### src/rtl/gray_updown_counter.sv
// -----------------------------------------------------------------------------
// gray_updown_counter
//
// Prescaled up/down counter that publishes its value both in binary and in
// Gray code. A free-running prescaler produces a one-cycle `tick` every DIV
// clocks. On a tick with `en` high, the counter steps up or down. It either
// wraps or saturates at its limits, depending on WRAP. A synchronous `load`
// takes a Gray-coded value at any time, independent of tick and en.
//
// Parameters
//   WIDTH  counter width in bits (2..16)
//   DIV    clk cycles per step tick (>= 1; DIV = 1 ticks every cycle)
//   WRAP   1 = wrap-around, 0 = saturate at all-ones / zero
//
// Ports
//   clk        in   rising-edge clock for all state
//   rst        in   synchronous, active-high reset
//   en         in   step enable, only looked at on tick cycles
//   up         in   step direction: 1 = increment, 0 = decrement
//   load       in   synchronous load of load_gray (beats a step)
//   load_gray  in   [WIDTH] Gray-coded load value
//   tick       out  combinational, high while the prescaler sits at DIV-1
//   bin        out  [WIDTH] registered binary count
//   gray       out  [WIDTH] registered Gray code of bin (same cycle as bin)
//   tc         out  registered one-cycle terminal-count pulse
// -----------------------------------------------------------------------------
module gray_updown_counter #(
  parameter int WIDTH = 4,
  parameter int DIV   = 100_000_000,
  parameter int WRAP  = 1
) (
  input  logic             clk,
  input  logic             rst,
  input  logic             en,
  input  logic             up,
  input  logic             load,
  input  logic [WIDTH-1:0] load_gray,
  output logic             tick,
  output logic [WIDTH-1:0] bin,
  output logic [WIDTH-1:0] gray,
  output logic             tc
);

  // Smallest width that holds DIV-1. Keep at least one bit so that DIV = 1
  // still gives a legal vector. In that case the register simply stays at 0.
  localparam int              PRESC_W    = (DIV > 1) ? $clog2(DIV) : 1;
  localparam logic [PRESC_W-1:0] PRESC_LAST = PRESC_W'(DIV - 1);
  localparam bit              SATURATE   = (WRAP == 0);

  logic [PRESC_W-1:0] presc;

  logic [WIDTH-1:0] load_bin;
  logic [WIDTH-1:0] bin_next;
  logic [WIDTH-1:0] gray_next;
  logic             tc_next;
  logic             step;
  logic             at_boundary;
  logic             blocked;

  // ---------------------------------------------------------------------------
  // Prescaler: free-running 0..DIV-1. Only rst touches it. A load neither
  // restarts nor pauses it, so the step cadence never drifts.
  // ---------------------------------------------------------------------------
  // NOTE: state registers use non-blocking assignments, so every flop samples
  // pre-edge values regardless of the order in which the blocks are evaluated.
  always_ff @(posedge clk) begin
    if (rst) begin
      presc <= '0;
    end else if (presc == PRESC_LAST) begin
      presc <= '0;
    end else begin
      presc <= presc + PRESC_W'(1);
    end
  end

  assign tick = (presc == PRESC_LAST);

  // ---------------------------------------------------------------------------
  // Gray -> binary. Bit i of the binary value is the XOR of all Gray bits at
  // or above i. This is the closed form of b[i] = b[i+1] ^ g[i]. It avoids a
  // combinational chain that reads back its own output.
  // ---------------------------------------------------------------------------
  always_comb begin
    for (int i = 0; i < WIDTH; i++) begin
      load_bin[i] = ^(load_gray >> i);
    end
  end

  // ---------------------------------------------------------------------------
  // Next-state logic. Priority is load > step > hold. rst is applied in the
  // register block.
  //   at_boundary : pre-step value is the limit for the current direction
  //   blocked     : saturating mode refuses to move past that limit
  // tc flags any step that starts at the boundary. This includes a blocked
  // step, so tc also fires while the counter sits at its limit in
  // saturating mode.
  // ---------------------------------------------------------------------------
  assign step        = tick & en;
  assign at_boundary = up ? (&bin) : (bin == '0);
  assign blocked     = SATURATE & at_boundary;

  // NOTE: every output of this block gets a default first, so no path can
  // leave one unassigned and turn it into a latch.
  always_comb begin
    bin_next = bin;
    tc_next  = 1'b0;
    if (load) begin
      bin_next = load_bin;
    end else if (step) begin
      tc_next = at_boundary;
      if (!blocked) begin
        bin_next = up ? (bin + WIDTH'(1)) : (bin - WIDTH'(1));
      end
    end
  end

  // gray is registered from the next binary value. It therefore never lags
  // bin. A load passes load_gray through unchanged.
  assign gray_next = load ? load_gray : (bin_next ^ (bin_next >> 1));

  // ---------------------------------------------------------------------------
  // Output registers.
  // ---------------------------------------------------------------------------
  // NOTE: reset is synchronous and explicit for every flop. Declaration
  // initial values are never relied on to define state.
  always_ff @(posedge clk) begin
    if (rst) begin
      bin  <= '0;
      gray <= '0;
      tc   <= 1'b0;
    end else begin
      bin  <= bin_next;
      gray <= gray_next;
      tc   <= tc_next;
    end
  end

endmodule

### config.mk
export PLATFORM = ihp-sg13g2
export DESIGN_NAME = gray_updown_counter
export DESIGN_NICKNAME = d
export VERILOG_FILES = /design/src/rtl/gray_updown_counter.sv
export SDC_FILE = /design/constraint.sdc
export NUM_CORES = 1
export LEC_CHECK = 0
export BUFFER_PORTS_ARGS = -buffer_cell sg13g2_buf_2
export CAP_MARGIN = 20
export CORE_ASPECT_RATIO = 1.25
export CORE_UTILIZATION = 50
export DETAILED_ROUTE_END_ITERATION = 8
export GPL_TIMING_DRIVEN = 0
export PLACE_DENSITY = 0.82
export SLEW_MARGIN = 20
export SYNTH_ARGS = -nofsm -noshare
export SYNTH_HDL_FRONTEND = slang
export SYNTH_SLANG_ARGS = --single-unit
### constraint.sdc
create_clock -name clk -period 1.4 [get_ports clk]
set_input_delay 0.14 -clock clk [delete_from_list [all_inputs] [get_ports clk]]
set_output_delay 0.14 -clock clk [all_outputs]
set_load 0.05 [all_outputs]
### ihp-sg13g2_excerpts/config.mk
# Some lines of ihp-sg13g2/config.mk
# A value set with ?= is a default, which the design's own settings replace.
export DONT_USE_CELLS += \
sg13g2_lgcp_1 \
sg13g2_sighold \
sg13g2_slgcp_1 \
sg13g2_dfrbp_2
export IO_PLACER_V ?= Metal2
export IO_PLACER_H ?= Metal3
export CORE_MARGIN ?= 17.5
export PLACE_DENSITY ?= 0.65
export MIN_ROUTING_LAYER    ?= Metal2
export MAX_ROUTING_LAYER    ?= Metal5
### ihp-sg13g2_excerpts/tech.lef
# Some lines of ihp-sg13g2/lef/sg13g2_tech.lef
LAYER Metal2
  TYPE ROUTING ;
  DIRECTION VERTICAL ;
  PITCH 0.48 ;
  WIDTH 0.20 ;
END Metal2
LAYER Metal3
  TYPE ROUTING ;
  DIRECTION HORIZONTAL ;
  PITCH 0.42 ;
  WIDTH 0.20 ;
END Metal3
LAYER Metal4
  TYPE ROUTING ;
  DIRECTION VERTICAL ;
  PITCH 0.48 ;
  WIDTH 0.20 ;
END Metal4
LAYER Metal5
  TYPE ROUTING ;
  DIRECTION HORIZONTAL ;
  PITCH 0.42 ;
  WIDTH 0.20 ;
END Metal5
# Some lines of ihp-sg13g2/lef/sg13g2_stdcell.lef
SITE CoreSite
  CLASS CORE ;
  SIZE 0.48 BY 3.78 ;
END CoreSite
### ihp-sg13g2_excerpts/setRC.tcl
# Some lines of ihp-sg13g2/setRC.tcl
# kohm/um and pF/um, for estimates until the routed wires are extracted.
set_layer_rc -layer Metal2 -resistance 2.53519E-03 -capacitance 1.69121E-04
set_layer_rc -layer Metal3 -resistance 1.54329E-03 -capacitance 1.82832E-04
set_layer_rc -layer Metal4 -resistance 6.31424E-04 -capacitance 1.66454E-04
set_layer_rc -layer Metal5 -resistance 6.84051E-04 -capacitance 8.57431E-05
set_wire_rc -signal -resistance 2.07259E-03 -capacitance 1.73072E-04
set_wire_rc -clock -resistance 2.48603E-03 -capacitance 1.44812E-04
### ihp-sg13g2_excerpts/cells.lib
/* An excerpt, not the whole library; the values are those that the flow read. Cells: for some kinds
   of gate, the type with the most total area after synthesis of run 1. Some cells of the worst
   setup path after synthesis of run 1 are included. Some of that path's arcs have their delay
   table, in full. Everything else is left out. */
/* ihp-sg13g2/lib/sg13g2_stdcell_typ_1p20V_25C.lib */
library (sg13g2_stdcell_typ_1p20V_25C) {
  delay_model : table_lookup;
  capacitive_load_unit (1,pf);
  leakage_power_unit : "1pW";
  time_unit : "1ns";
  voltage_unit : "1V";
  input_threshold_pct_fall : 50;
  input_threshold_pct_rise : 50;
  nom_temperature : 25;
  nom_voltage : 1.2;
  output_threshold_pct_fall : 50;
  output_threshold_pct_rise : 50;
  slew_lower_threshold_pct_fall : 20;
  slew_lower_threshold_pct_rise : 20;
  slew_upper_threshold_pct_fall : 80;
  slew_upper_threshold_pct_rise : 80;
  operating_conditions (sg13g2_stdcell_typ_1p20V_25C) {
    process : 1;
    temperature : 25;
    voltage : 1.2;
  }
  lu_table_template (TIMING_DELAY_7x7ds1) {
    variable_1 : input_net_transition;
    variable_2 : total_output_net_capacitance;
  }
  cell (sg13g2_and4_1) {
    area : 14.5152;
    pin (X) {
      direction : "output";
      function : "(A*B*C*D)";
      timing () {
        related_pin : "D";
        timing_sense : positive_unate;
        timing_type : combinational;
        cell_rise (TIMING_DELAY_7x7ds1) {
          index_1 ("0.0186, 0.0966, 0.174, 0.3294, 0.6408, 1.263, 2.5074");
          index_2 ("0.001, 0.0234, 0.039, 0.0648, 0.108, 0.18, 0.3");
          values ( \
            "0.139669, 0.222515, 0.268042, 0.340424, 0.460277, 0.659686, 0.992166", \
            "0.167619, 0.250848, 0.296248, 0.368772, 0.488779, 0.688332, 1.02136", \
            "0.188147, 0.272422, 0.317811, 0.390374, 0.51056, 0.710065, 1.04319", \
            "0.219707, 0.306693, 0.352879, 0.425586, 0.545731, 0.74549, 1.07782", \
            "0.266848, 0.358678, 0.406037, 0.478739, 0.599117, 0.799065, 1.13135", \
            "0.328531, 0.433812, 0.482444, 0.556144, 0.67682, 0.876498, 1.209", \
            "0.406744, 0.535035, 0.590055, 0.667628, 0.790693, 0.991839, 1.32368" \
          );
        }
      }
    }
    pin (A) {
      direction : "input";
      capacitance : 0.00236977;
    }
    pin (B) {
      direction : "input";
      capacitance : 0.00249579;
    }
    pin (C) {
      direction : "input";
      capacitance : 0.00249119;
    }
    pin (D) {
      direction : "input";
      capacitance : 0.00249915;
    }
  }
  cell (sg13g2_dfrbpq_1) {
    area : 48.9888;
    cell_leakage_power : 510.516;
    pin (Q) {
      direction : "output";
      function : "IQ";
    }
    pin (CLK) {
      direction : "input";
      capacitance : 0.00276968;
    }
    pin (D) {
      direction : "input";
      capacitance : 0.00141962;
    }
    pin (RESET_B) {
      direction : "input";
      capacitance : 0.00508666;
    }
    ff (IQ,IQN) {
      clear : "RESET_B'";
      clocked_on : "CLK";
      next_state : "D";
    }
  }
  cell (sg13g2_nand2_1) {
    area : 7.2576;
    cell_leakage_power : 81.2456;
    pin (Y) {
      direction : "output";
      function : "!(A*B)";
    }
    pin (A) {
      direction : "input";
      capacitance : 0.00288593;
    }
    pin (B) {
      direction : "input";
      capacitance : 0.00297812;
    }
  }
  cell (sg13g2_nor2_1) {
    area : 7.2576;
    cell_leakage_power : 82.9235;
    pin (Y) {
      direction : "output";
      function : "!(A+B)";
      timing () {
        related_pin : "A";
        timing_sense : negative_unate;
        timing_type : combinational;
        cell_fall (TIMING_DELAY_7x7ds1) {
          index_1 ("0.0186, 0.0966, 0.174, 0.3294, 0.6408, 1.263, 2.5074");
          index_2 ("0.001, 0.0234, 0.039, 0.0648, 0.108, 0.18, 0.3");
          values ( \
            "0.025147, 0.0766595, 0.111257, 0.168277, 0.263659, 0.422567, 0.687349", \
            "0.0514367, 0.123247, 0.160424, 0.218452, 0.313842, 0.472716, 0.7375", \
            "0.0665129, 0.158645, 0.202051, 0.265063, 0.362905, 0.521918, 0.786488", \
            "0.0866908, 0.21205, 0.267323, 0.343777, 0.45335, 0.618683, 0.883989", \
            "0.113926, 0.290583, 0.365769, 0.466, 0.602317, 0.793894, 1.07699", \
            "0.148626, 0.400171, 0.507214, 0.64446, 0.829718, 1.07396, 1.41199", \
            "0.191444, 0.541828, 0.697173, 0.897456, 1.15292, 1.49153, 1.93182" \
          );
        }
      }
    }
    pin (A) {
      direction : "input";
      capacitance : 0.00304068;
    }
    pin (B) {
      direction : "input";
      capacitance : 0.00291906;
    }
  }
  cell (sg13g2_xor2_1) {
    area : 14.5152;
    cell_leakage_power : 184.817;
    pin (X) {
      direction : "output";
      function : "(A^B)";
    }
    pin (A) {
      direction : "input";
      capacitance : 0.00574527;
    }
    pin (B) {
      direction : "input";
      capacitance : 0.00513561;
    }
  }
}
After elaboration in Yosys (flattened, before gate mapping)
Index checks and enable logic that the tools add are counted.

Bits of input ports: 9. Logic and storage cells: 24. Output and inout bits: 10. Register bits: 36.

Eq/ne operators: 1. Bitwise logic cells: 3. Multiplexer cells: 5. Reduce and logical (&&, ||, !) cells: 8. $add $sub $neg: 3.

Operator list (count): 27-bit by 1-bit adder with 27-bit output, second input constant (1); 27-bit equality test, second input constant (1); 4-bit 2-to-1 mux (4); 4-bit parity (4); 4-bit by 1-bit adder with 4-bit output, second input constant (1); 4-bit zero test (1); 4-bit AND reduction (1); 4-bit by 1-bit subtractor with 4-bit output, second input constant (1); 4-bit by 3-bit bitwise XOR with 4-bit output (1); 3-bit OR reduction (1); 2-bit OR reduction (1); 1-bit bitwise AND (1); 1-bit 2-to-1 mux (1); 1-bit inverter (1).

Logic depth before layout (Yosys ltp)
Gate-level depths: netlist of run 1.

Depth after elaboration: 6. Gate-level depth with buffers: 7.

Least setup slack after synthesis of run 1
Ideal clock, no wire load.

Path kind: register -> register. From: reg presc[2]. To: reg presc[10]. Library setup time: 0.124 ns. Buffers on the path: 2. Data arrival time: 1.309 ns. Path slack: -0.033 ns. Stages on the path, launching flop included: 8. Period minus slack after synthesis: 1.433 ns. Path through: dfrbpq_1 > and4_1 > and3_1 > and4_1 > or2_1 > buf_1 > buf_1 > nor2_1.

Longest elaborated chain between the ends: 2.

RTL lines: start: declaration (RTL line 50) `logic [PRESC_W-1:0] presc;`; start signal: assignment (RTL line 72) `presc <= presc + PRESC_W'(1);`; 27-bit equality test; net tick (RTL line 38) `output logic tick,`; 2-bit OR reduction (no line).

The timed path passes the listed nets, and every way through them passes these cells. A chain may end at the register's enable or synchronous reset.

Final worst setup path of run 1
From: reg presc[1]. To: reg gray[0].

Longest elaborated chain between the ends: 6.

RTL lines: 27-bit equality test (RTL line 76) `assign tick = (presc == PRESC_LAST);`; 1-bit bitwise AND (RTL line 98) `assign step = tick & en;`; 4-bit 2-to-1 mux (RTL line 109) `end else if (step) begin`; 4-bit 2-to-1 mux (RTL line 107) `if (load) begin`; 4-bit by 3-bit bitwise XOR with 4-bit output (RTL line 119) `assign gray_next = load ? load_gray : (bin_next ^ (bin_next >> 1));`; 4-bit 2-to-1 mux (RTL line 119); end signal: assignment (RTL line 133) `gray <= gray_next;`; end: declaration (RTL line 40) `output logic [WIDTH-1:0] gray,`.

No other way between the ends.

Cells and area after synthesis of run 1, for the excerpt's cell types
Cells by type: dfrbpq_1 (count 35, area of all instances 1714.6 um2); xor2_1 (count 21, area of all instances 304.8 um2); nor2_1 (count 37, area of all instances 268.5 um2); nand2_1 (count 14, area of all instances 101.6 um2); and4_1 (count 5, area of all instances 72.6 um2); types not in the excerpt (22) (count 73, area of all instances 820.1 um2); all cells (count 185, area of all instances 3282.2 um2).

Slew, load and delay along the worst setup path after synthesis of run 1
Ideal clock, no wire load.

Path kind: register -> register. Launch clock arrival: 0.0000 ns.

Arc by arc: dfrbpq_1 (pins CLK->Q, transitions rise->rise, input transition 0.0000 ns, fanout 4, load 0.0146 pF, cell delay 0.1868 ns, output arrival 0.1868 ns); and4_1 (pins D->X, transitions rise->rise, input transition 0.0693 ns, fanout 3, load 0.0108 pF, cell delay 0.1941 ns, output arrival 0.3810 ns); and3_1 (pins C->X, transitions rise->rise, input transition 0.0690 ns, fanout 4, load 0.0138 pF, cell delay 0.1652 ns, output arrival 0.5462 ns); and4_1 (pins C->X, transitions rise->rise, input transition 0.0737 ns, fanout 2, load 0.0524 pF, cell delay 0.3219 ns, output arrival 0.8680 ns); or2_1 (pins B->X, transitions rise->rise, input transition 0.2285 ns, fanout 1, load 0.0023 pF, cell delay 0.1221 ns, output arrival 0.9902 ns); buf_1 (pins A->X, transitions rise->rise, input transition 0.0286 ns, fanout 6, load 0.0166 pF, cell delay 0.0998 ns, output arrival 1.0900 ns); buf_1 (pins A->X, transitions rise->rise, input transition 0.0770 ns, fanout 10, load 0.0301 pF, cell delay 0.1595 ns, output arrival 1.2495 ns); nor2_1 (pins A->Y, transitions rise->fall, input transition 0.1310 ns, fanout 1, load 0.0014 pF, cell delay 0.0597 ns, output arrival 1.3092 ns).

Data arrival time: 1.3092 ns. Data required time: 1.2762 ns. Path slack: -0.0330 ns.

==> results.toml, run 1 <==
[clocking]
htreeDepth = 3
max-clock-path-buffers = 2
numCtsBuffers = 9
hold_buffers = 0
cts_sinks = 35
cts_tree = "done"
clkSlewWorstSetupHoldPaths_ns = 0.04
root_buffer = "buf_4"
clkLatencyLatePin_ns = 0.22

[pwr]
comb_power_share_pct = 8.6
switchingPower_w = 0.000361
switching_share_pct = 17.5
intPower_w = 0.00170
ir_worst_vdd_mv = 6.11
seqPwrFrac_pct = 68.0
clkPwrFrac_pct = 23.5
p_leak_nw = 154
p_per_area_nw_per_um2 = 497

[place]
place_hpwl_um = 3650
io_buffers = 18
globalplace.congestion = 0.436
dp_slack_ns = -0.250

[sta]
hold_viol = 0
skew_ns = 0.00477
layout_min_cycle_time_ns = 1.41
drv_slew = 0
rsz0062_at_grt = "true"
finalCritPeriodShare_pct = 101
fin_ws_ns = -0.00950
slew_headroom_pct = 89.5
fmax_ghz = 0.709
tightest_slew_ns = 0.262
whs_ns = 0.118
drv_fanout = 0
setup_violations = 1

[synthesis]
ys_ff_latch = 35
synthCells = 185
avgSynthCellArea_um2 = 17.7
syn-cell-area_um2 = 3280
yosys_warnings = 1
synth_cell_types = 27
synthFlopType = "dfrbpq_1"
synth_seq_area_share_pct = 52.2

[setup_path]
crit_type = "flip-flop to flip-flop"
cpPeakStageDelay_ns = 0.20
crit_family = "simple AND/OR/NAND/NOR gates"
worstPathArrival_ns = 1.51
crit_required_ns = 1.50
cp_max_fo = 4
rrSetupSlack_ns = -0.01
r2r-start = "presc[1]"
r2r-end = "gray[0]"
endpoint_kind = "flip-flop"
path_depth = 10
cp_slowest_cell = "dfrbpq_2"
crit_buf_inv = 3
ff2ff_path_depth = 10
startpoint_type = "flip-flop"
crit_chain = "nand4_1, buf_2, nor2_2, nand4_1, buf_4, mux2_1, a221oi_1, buf_2, xnor2_1, nor2_1"

[floorplan]
nWellTaps = 0
dieArea_um2 = 13500
die_x_um = 107
initial_core_util_pct = 52.4
die_h_um = 126
ios = 19
core_um2 = 6260
rows = 23

[global_routing]
antenna_found_initial = 0
grt_pass1_vias = 1405
grt_overflow = 0
grt_use_total_pct = 5.63
grt_max_degree = 9
grt_pass1_wl_um = 8190

[run_status]
violations = "negative setup slack"
status = "finished, violations left"

[final_layout]
area_delta_synth_final_pct = 26.4
fillers = 301
nets = 283
antenna_cells = 0
layout-drive-gt1-share_pct = 20.6
multi_input_area_um2 = 1550
seq_area_um2 = 1730

[worst_hold_path]
hold_start = "rst"
min_path_type = "primary input to flip-flop"
whs_path_depth = 4
hold_end = "tc"

[routing]
drc = 0
dr.pass1.iters = 4
routedWlPerCell_um = 18.8
drtIter0Drc = 48
routed_via_density = 5.28
final_antenna_net_count = 0
route.vias.total = 1462
wirelength_um = 5220

[run]
maxCapViolCount = 0
-- per-layer routing --
metal   global-route usage [%]  wire, um  vias up
Metal1                       -         -      797
Metal2                    15.3      3030      636
Metal3                    7.96      2060       29
Metal4                       0       132        0
Metal5                       0         0        -
-- state kept, by name, summed over array words and instances, names as in the netlist --
register and flops:
bin 4, gray 3, presc 27, tc 1
-- worst max path at each step --
stage,start,end,slack (ns)
2_1_floorplan,presc[15],gray[0],0.003
3_3_place_gp,presc[15],gray[0],-0.20
3_5_place_dp,presc[2],gray[0],-0.25
4_1_cts,presc[20],gray[2],0.004
5_1_grt,presc[1],gray[0],-0.14
6_report,presc[1],gray[0],-0.01
-- cells in the final DEF (no fill, tap or decap), types with 8 or more instances in the layout --
cell and n:
tiehi 35, buf_1 24, dfrbpq_2 8, xor2_1 21, dfrbpq_1 27, nand3_1 8, buf_2 20, nor2_1 36
nand2_1 12, xnor2_1 13, buf_4 13
-- power by group through the flow --
| stage | logic (W) | registers, W | clock network (W) |
|---|---|---|---|
| global route | 0.000193 | 0.00140 | 0.000550 |
| CTS | 0.000164 | 0.00140 | 0.000495 |
| global placement | 0.000155 | 0.00142 | 0 |
| floorplan | 0.0000785 | 0.00145 | 0 |
| finish | 0.000176 | 0.00140 | 0.000484 |
| detailed placement | 0.000159 | 0.00142 | 0 |
-- metrics by stage --
| step | utilization (%) | cells | instance area (um2) | TNS (ns) | power [W] |
|---|---|---|---|---|---|
| 3_5_place_dp | 59.5 | 241 | 3720 | -4.29 | 0.00158 |
| 5_1_grt | 66.3 | 277 | 4150 | -0.852 | 0.00215 |
| 2_1_floorplan | - | 219 | 3530 | 0 | 0.00153 |
| 6_report | 66.3 | 277 | 4150 | -0.00950 | 0.00206 |
| 4_1_cts | 64.4 | 268 | 4030 | 0 | 0.00206 |
| 3_3_place_gp | 59.0 | 237 | 3690 | -2.81 | 0.00157 |
-- worst reg2reg max path: stages, from the launching register on --
cell,delay (ns)
dfrbpq_2,0.20
nand4_1,0.18
buf_2,0.13
nor2_2,0.07
nand4_1,0.11
buf_4,0.12
mux2_1,0.12
a221oi_1,0.08
buf_2,0.12
xnor2_1,0.10
nor2_1,0.05
-- Yosys cell counts, types with 2 or more instances --
cell type,instances,area share (%)
nor2_1,37,8.2
dfrbpq_1,35,52
xor2_1,21,9.3
nand2_1,14,3.1
xnor2_1,13,5.7
nand3_1,8,2.2
nand4_1,7,2.3
and4_1,5,2.2
buf_1,5,1.1
and2_1,4,1.1
and3_1,4,1.5
nor2b_1,4,1.1
nor3_1,4,1.1
o21ai_1,4,1.1
a21oi_1,3,0.83
nand2b_1,3,0.83
nor4_1,3,1.0
mux2_1,2,1.1
-- timing repair --
| action | CTS | global route |
|---|---|---|
| resized for setup | 11 | 14 |
| setup buffers | 14 | 11 |
| cloned | 0 | 0 |
| pin swaps | 8 | 13 |
| setup endpoints to repair | 25 | 25 |
-- logic make-up after synthesis --
logic type,after synthesis,share of synthesized area [%]
DFF,35,52.2
buffers and inverters,6,1.55
and+or+nand+nor,98,26.9
muxes,3,1.71
other,1,0.221
AOI/OAI and AO/OA,8,2.38
xor gates and xnor gates,34,15.0
-- final cells by class --
class | instances | share of cell area, %
sequential | 35 | 41.7
multi-input combinational | 143 | 37.3
timing repair buffer | 45 | 10.0
tie | 35 | 6.12
clock buffer | 9 | 3.15
buffer | 5 | 1.09
clock inverter | 5 | 0.656
Note: power is estimated with default switching activity, not from simulation.
==> run 2, diff against run 1 <==
- clock period: 1.4 -> 1.2 ns (I/O delays scaled with it)
==> run 2 against run 1 <==
  * First-iteration DRC count grew 96%
  * Die area did not move
  * The run still ends with negative setup slack unresolved
  * Worst setup slack got worse by 0.20 ns
  * Critical endpoint is now bin[2]
  * Combinational power up 43%
  * Final area grew 12%
  * Routed wire length increased by 24%
  * Fmax shrank 0.33%
  * Clock power grew 22%
  * Count of clock-buffer cells in the layout is 2 higher
  * Power grew 20%
  * Global-route usage grew 1.0 points
  * Core utilization increased by 8.1 points
==> results.toml, run 2 (synthesis results as in run 1) <==
[sta]
setup_tns_ns = -3.75
slew_headroom_pct = 89.1
fin_ws_ns = -0.214
hold_viol = 0
fmax_ghz = 0.707
setup_violations = 32
skew_ns = 0.00226
finalCritPeriodShare_pct = 118
tightest_slew_ns = 0.273
drv_slew = 0
rsz0062_at_grt = "true"
drv_fanout = 0
layout_min_cycle_time_ns = 1.41

[floorplan]
rows = 23
die_x_um = 107
initial_core_util_pct = 52.4
die_h_um = 126
dieArea_um2 = 13500
core_um2 = 6260
nWellTaps = 0
ios = 19

[final_layout]
utilization_pct = 74.4
antenna_cells = 0
largest_reg_flops = 27
top_regs = "presc (27), bin (4), gray (3)"
layout_commonest_cell = "buf_1"
finalInstanceArea_um2 = 4660
layout_common_cells = "buf_1 (44), tiehi (35), nor2_2 (24), buf_2 (24), xor2_1 (21)"
layout-drive-gt1-share_pct = 33.2
final_cells = 304
area_delta_synth_final_pct = 41.9
largest-register = "presc"
nets = 308

[global_routing]
grt_overflow = 0
grt_max_degree = 9
grt_pass1_vias = 1600
grt_use_total_pct = 6.67
antenna_found_initial = 0
grt_pass1_wl_um = 9680

[worst_hold_path]
whs_path_depth = 4
min_path_type = "primary input to flip-flop"
hold_end = "tc"
hold_start = "rst"

[setup_path]
cp-startpoint = "presc[21]"
rrSetupSlack_ns = -0.21
r2r-start = "presc[21]"
crit_required_ns = 1.29
startpoint_type = "flip-flop"
endpoint_kind = "flip-flop"
r2r-end = "bin[2]"
cp_max_fo = 3
worstPathArrival_ns = 1.50
crit_type = "flip-flop to flip-flop"
ff2ff_path_depth = 9

[clocking]
clkLatencyLatePin_ns = 0.22
root_buffer = "buf_4"
htreeDepth = 3
cts_sinks = 35
cts_tree = "done"
clkSlewWorstSetupHoldPaths_ns = 0.04
max-clock-path-buffers = 2
hold_buffers = 0
numCtsBuffers = 9

[pwr]
p_leak_nw = 134
switchingPower_w = 0.000442
clkPwrFrac_pct = 23.8
switching_share_pct = 17.8
comb_power_share_pct = 10.1
intPower_w = 0.00204
seqPwrFrac_pct = 66.1
p_per_area_nw_per_um2 = 532
ir_worst_vdd_mv = 4.60

[routing]
routedWlPerCell_um = 21.3
drtIter0Drc = 94
metal4_length_um = 170
wirelength_um = 6470
metal3_length_um = 2280
route.vias.total = 1625
routed_via_density = 5.35
final_antenna_net_count = 0
drc = 0
wl_metal2_um = 4020
dr.pass1.iters = 4

[place]
globalplace.congestion = 0.436
place_hpwl_um = 3860
dp.cells = 241
dpl-instance-area_um2 = 3910
dp_slack_ns = -0.429
io_buffers = 18

[run_status]
violations = "negative setup slack"
status = "finished, violations left"

[run]
maxCapViolCount = 0
-- run 2: worst max-delay path by stage --
stage	cells after the start	to
3_5_place_dp	7	gray[0]
5_1_grt	8	gray[0]
3_3_place_gp	7	gray[0]
6_report	9	bin[2]
4_1_cts	8	gray[2]
2_1_floorplan	7	gray[0]
-- run 2: layout make-up --
cell class / instances / area, um2
repair buffers: 70 / 737
tie cells: 35 / 254
multi-input cells: 143 / 1650
clock buffers: 11 / 145
clock inverters: 5 / 27.2
plain buffers: 5 / 98.0
fillers: 264 / 1600
flip-flops and latches: 35 / 1750
-- run 2: through the flow --
step | hold WS, ns | total power, W
floorplan | 0.228 | 0.00181
global placement | 0.276 | 0.00185
detailed placement | 0.282 | 0.00186
CTS | 0.0759 | 0.00247
global route | 0.0736 | 0.00257
finish | 0.0914 | 0.00248
-- run 2: power by group through the flow --
stage | Clock, W | Combinational [W] | Sequential [W]
CTS | 0.000600 | 0.000236 | 0.00164
finish | 0.000589 | 0.000251 | 0.00164
floorplan | 0 | 0.000111 | 0.00169
detailed placement | 0 | 0.000207 | 0.00166
global route | 0.000661 | 0.000271 | 0.00164
global placement | 0 | 0.000200 | 0.00165
-- run 2: layer usage --
layer	track usage [%]	vias up	part of all wire (%)
Metal1	-	858	-
Metal2	19.1	719	62
Metal3	8.57	48	35
Metal4	0	0	2.6
Metal5	0	-	0
-- run 2: timing repair --
item / CTS / global route
pin swaps: 32 / 17
endpoints found under the hold margin: 0 / 0
endpoints found under the setup margin: 30 / 32
resized for setup: 38 / 8
setup buffers: 37 / 11
-- run 2: critical path, stage by stage (launching register included) --
cell	delay (ns)
dfrbpq_2	0.19
and3_2	0.15
and4_1	0.20
nand4_1	0.19
buf_2	0.14
buf_1	0.07
o21ai_1	0.11
nor2b_2	0.08
buf_1	0.08
nor2_1	0.08
==> run 3, diff against run 2 <==
--- a/config.mk
+++ b/config.mk
@@ -13,3 +13,3 @@
 export GPL_TIMING_DRIVEN = 0
-export PLACE_DENSITY = 0.82
+export PLACE_DENSITY = 0.79
 export SLEW_MARGIN = 20
==> constraint.sdc (replaced) <==
create_clock -name clk -period 1.5 [get_ports clk]
set_input_delay 0.15 -clock clk [delete_from_list [all_inputs] [get_ports clk]]
set_output_delay 0.15 -clock clk [all_outputs]
set_load 0.02 [all_outputs]
==> run 3 against run 2 <==
  * Worst setup slack improved by 0.29 ns
  * Largest power group unchanged
  * Critical path depth decreased by 1
  * Flip-flop and latch count unchanged
  * Die area unchanged
  * The run now ends clean
  * Clock power decreased by 24%
  * Count of clock-buffer cells in the layout decreased by 2
  * Routed wire length decreased by 26%
  * Non-clock buffer count decreased by 33
==> results.toml, run 3 (synthesis results as in run 1) <==
[run_status]
status = "complete, no violations"

[pwr]
seqPwrFrac_pct = 69.5
totalPowerFinal_w = 0.00188
clkPwrFrac_pct = 23.7
p_leak_nw = 154
switchingPower_w = 0.000304
switching_share_pct = 16.2
p_per_area_nw_per_um2 = 465
comb_power_share_pct = 6.8
intPower_w = 0.00158
ir_worst_vdd_mv = 2.54

[setup_path]
crit_chain = "nand4_1, nor2_2, nand4_1, buf_2, mux2_1, a221oi_1, xnor2_1, nor2_1"
ff2ff_path_depth = 8
worstPathArrival_ns = 1.52
cpPeakStageDelay_ns = 0.22
crit_type = "flip-flop to flip-flop"
r2r-end = "gray[0]"
cp_max_fo = 4
crit_family = "simple AND/OR/NAND/NOR gates"
r2r-start = "presc[7]"
crit_top_cell = "nand4_1"
startpoint_type = "flip-flop"
rrSetupSlack_ns = 0.08
endpoint_kind = "flip-flop"
crit_buf_inv = 1
cp_slowest_cell = "nand4_1"
crit_required_ns = 1.60

[place]
dp_slack_ns = -0.182
place_hpwl_um = 3620
io_buffers = 18
globalplace.congestion = 0.436

[sta]
slew_headroom_pct = 89.6
setup_tns_ns = 0
hold_viol = 0
skew_ns = 0.00271
layout_min_cycle_time_ns = 1.42
setup_violations = 0
drv_fanout = 0
drv_slew = 0
tightest_slew_ns = 0.260
fin_ws_ns = 0.0787
finalCritPeriodShare_pct = 94.8
fmax_ghz = 0.704

[floorplan]
core_um2 = 6260
rows = 23
dieArea_um2 = 13500
die_h_um = 126
ios = 19
nWellTaps = 0
die_x_um = 107
initial_core_util_pct = 52.4

[final_layout]
layout-drive-gt1-share_pct = 19.0
top_regs = "presc (27), bin (4), gray (3)"
antenna_cells = 0
largest_reg_flops = 27
seq_area_um2 = 1730
multi_input_area_um2 = 1530
utilization_pct = 64.7
nets = 275
fillers = 329
area_delta_synth_final_pct = 23.3
layout_common_cells = "nor2_1 (37), tiehi (35), dfrbpq_1 (28)"
layout_commonest_cell = "nor2_1"
largest-register = "presc"

[worst_hold_path]
hold_start = "rst"
hold_end = "tc"
whs_path_depth = 4
min_path_type = "primary input to flip-flop"

[routing]
drtIter0Drc = 61
route.vias.total = 1405
routedWlPerCell_um = 17.9
routed_via_density = 5.22
metal3_length_um = 1830
final_antenna_net_count = 0
dr.pass1.iters = 4
wirelength_um = 4820
wl_metal2_um = 2820
metal4_length_um = 160
drc = 0

[global_routing]
grt_pass1_wl_um = 7810
grt_pass1_vias = 1394
grt_max_degree = 9
antenna_found_initial = 0
grt_overflow = 0
grt_use_total_pct = 5.39

[clocking]
htreeDepth = 3
cts_sinks = 35
max-clock-path-buffers = 2
clkLatencyLatePin_ns = 0.22
root_buffer = "buf_4"
numCtsBuffers = 9
cts_tree = "done"
clkSlewWorstSetupHoldPaths_ns = 0.04

[run]
maxCapViolCount = 0
[run 3: cell count changes in the layout (fill, tap and decap cells not counted), moves of 12 or more]
cell and delta:
nor2_2 -23, dfrbpq_2 -12, buf_1 -27, dfrbpq_1 +12, nor2_1 +23
[run 3: worst min-delay path: cells and delay by family]
kind	cells	cell delay (ns)
and+or+nand+nor	3	0.09
buffers and inverters	1	0.06
[run 3: what timing repair did]
action / CTS / global route
hold buffers: 0 / 0
setup buffers: 6 / 9
resized for setup: 3 / 12
pin swaps: 3 / 8
setup endpoints to repair: 21 / 23
[run 3: layout make-up]
type,count,share of cell area (%)
Sequential cell,35,42.7
Timing Repair Buffer,37,8.20
Clock inverter,5,0.672
Multi-Input combinational cell,143,37.9
Clock buffer,9,3.23
Buffer,5,1.08
Tie cell,35,6.28
[run 3: metal layers]
metal	vias to the layer above	global-route usage [%]	share of wire (%)
Metal1	779	-	-
Metal2	594	15.4	59
Metal3	32	6.85	38
Metal4	0	0.173	3.3
Metal5	-	0	0
[run 3: worst max path at each step]
stage,cells after the start,from,end
after floorplan,7,presc[14],gray[0]
after global placement,7,presc[14],gray[0]
after detailed placement,7,presc[14],gray[0]
after CTS,8,presc[0],gray[0]
after global routing,8,presc[7],gray[0]
final,8,presc[7],gray[0]
[run 3: stage by stage]
step	area [um2]	hold WS (ns)	std cells
finish	4050	0.117	269
global route	4050	0.109	269
CTS	3960	0.107	261
detailed placement	3720	0.326	241
global placement	3690	0.318	237
floorplan	3530	0.258	219
[run 3: power groups by stage]
stage | Clock (W) | Combinational (W) | Sequential, W
detailed placement | 0 | 0.000125 | 0.00132
global placement | 0 | 0.000120 | 0.00132
global route | 0.000505 | 0.000142 | 0.00131
finish | 0.000446 | 0.000128 | 0.00131
CTS | 0.000464 | 0.000128 | 0.00131
floorplan | 0 | 0.0000712 | 0.00133
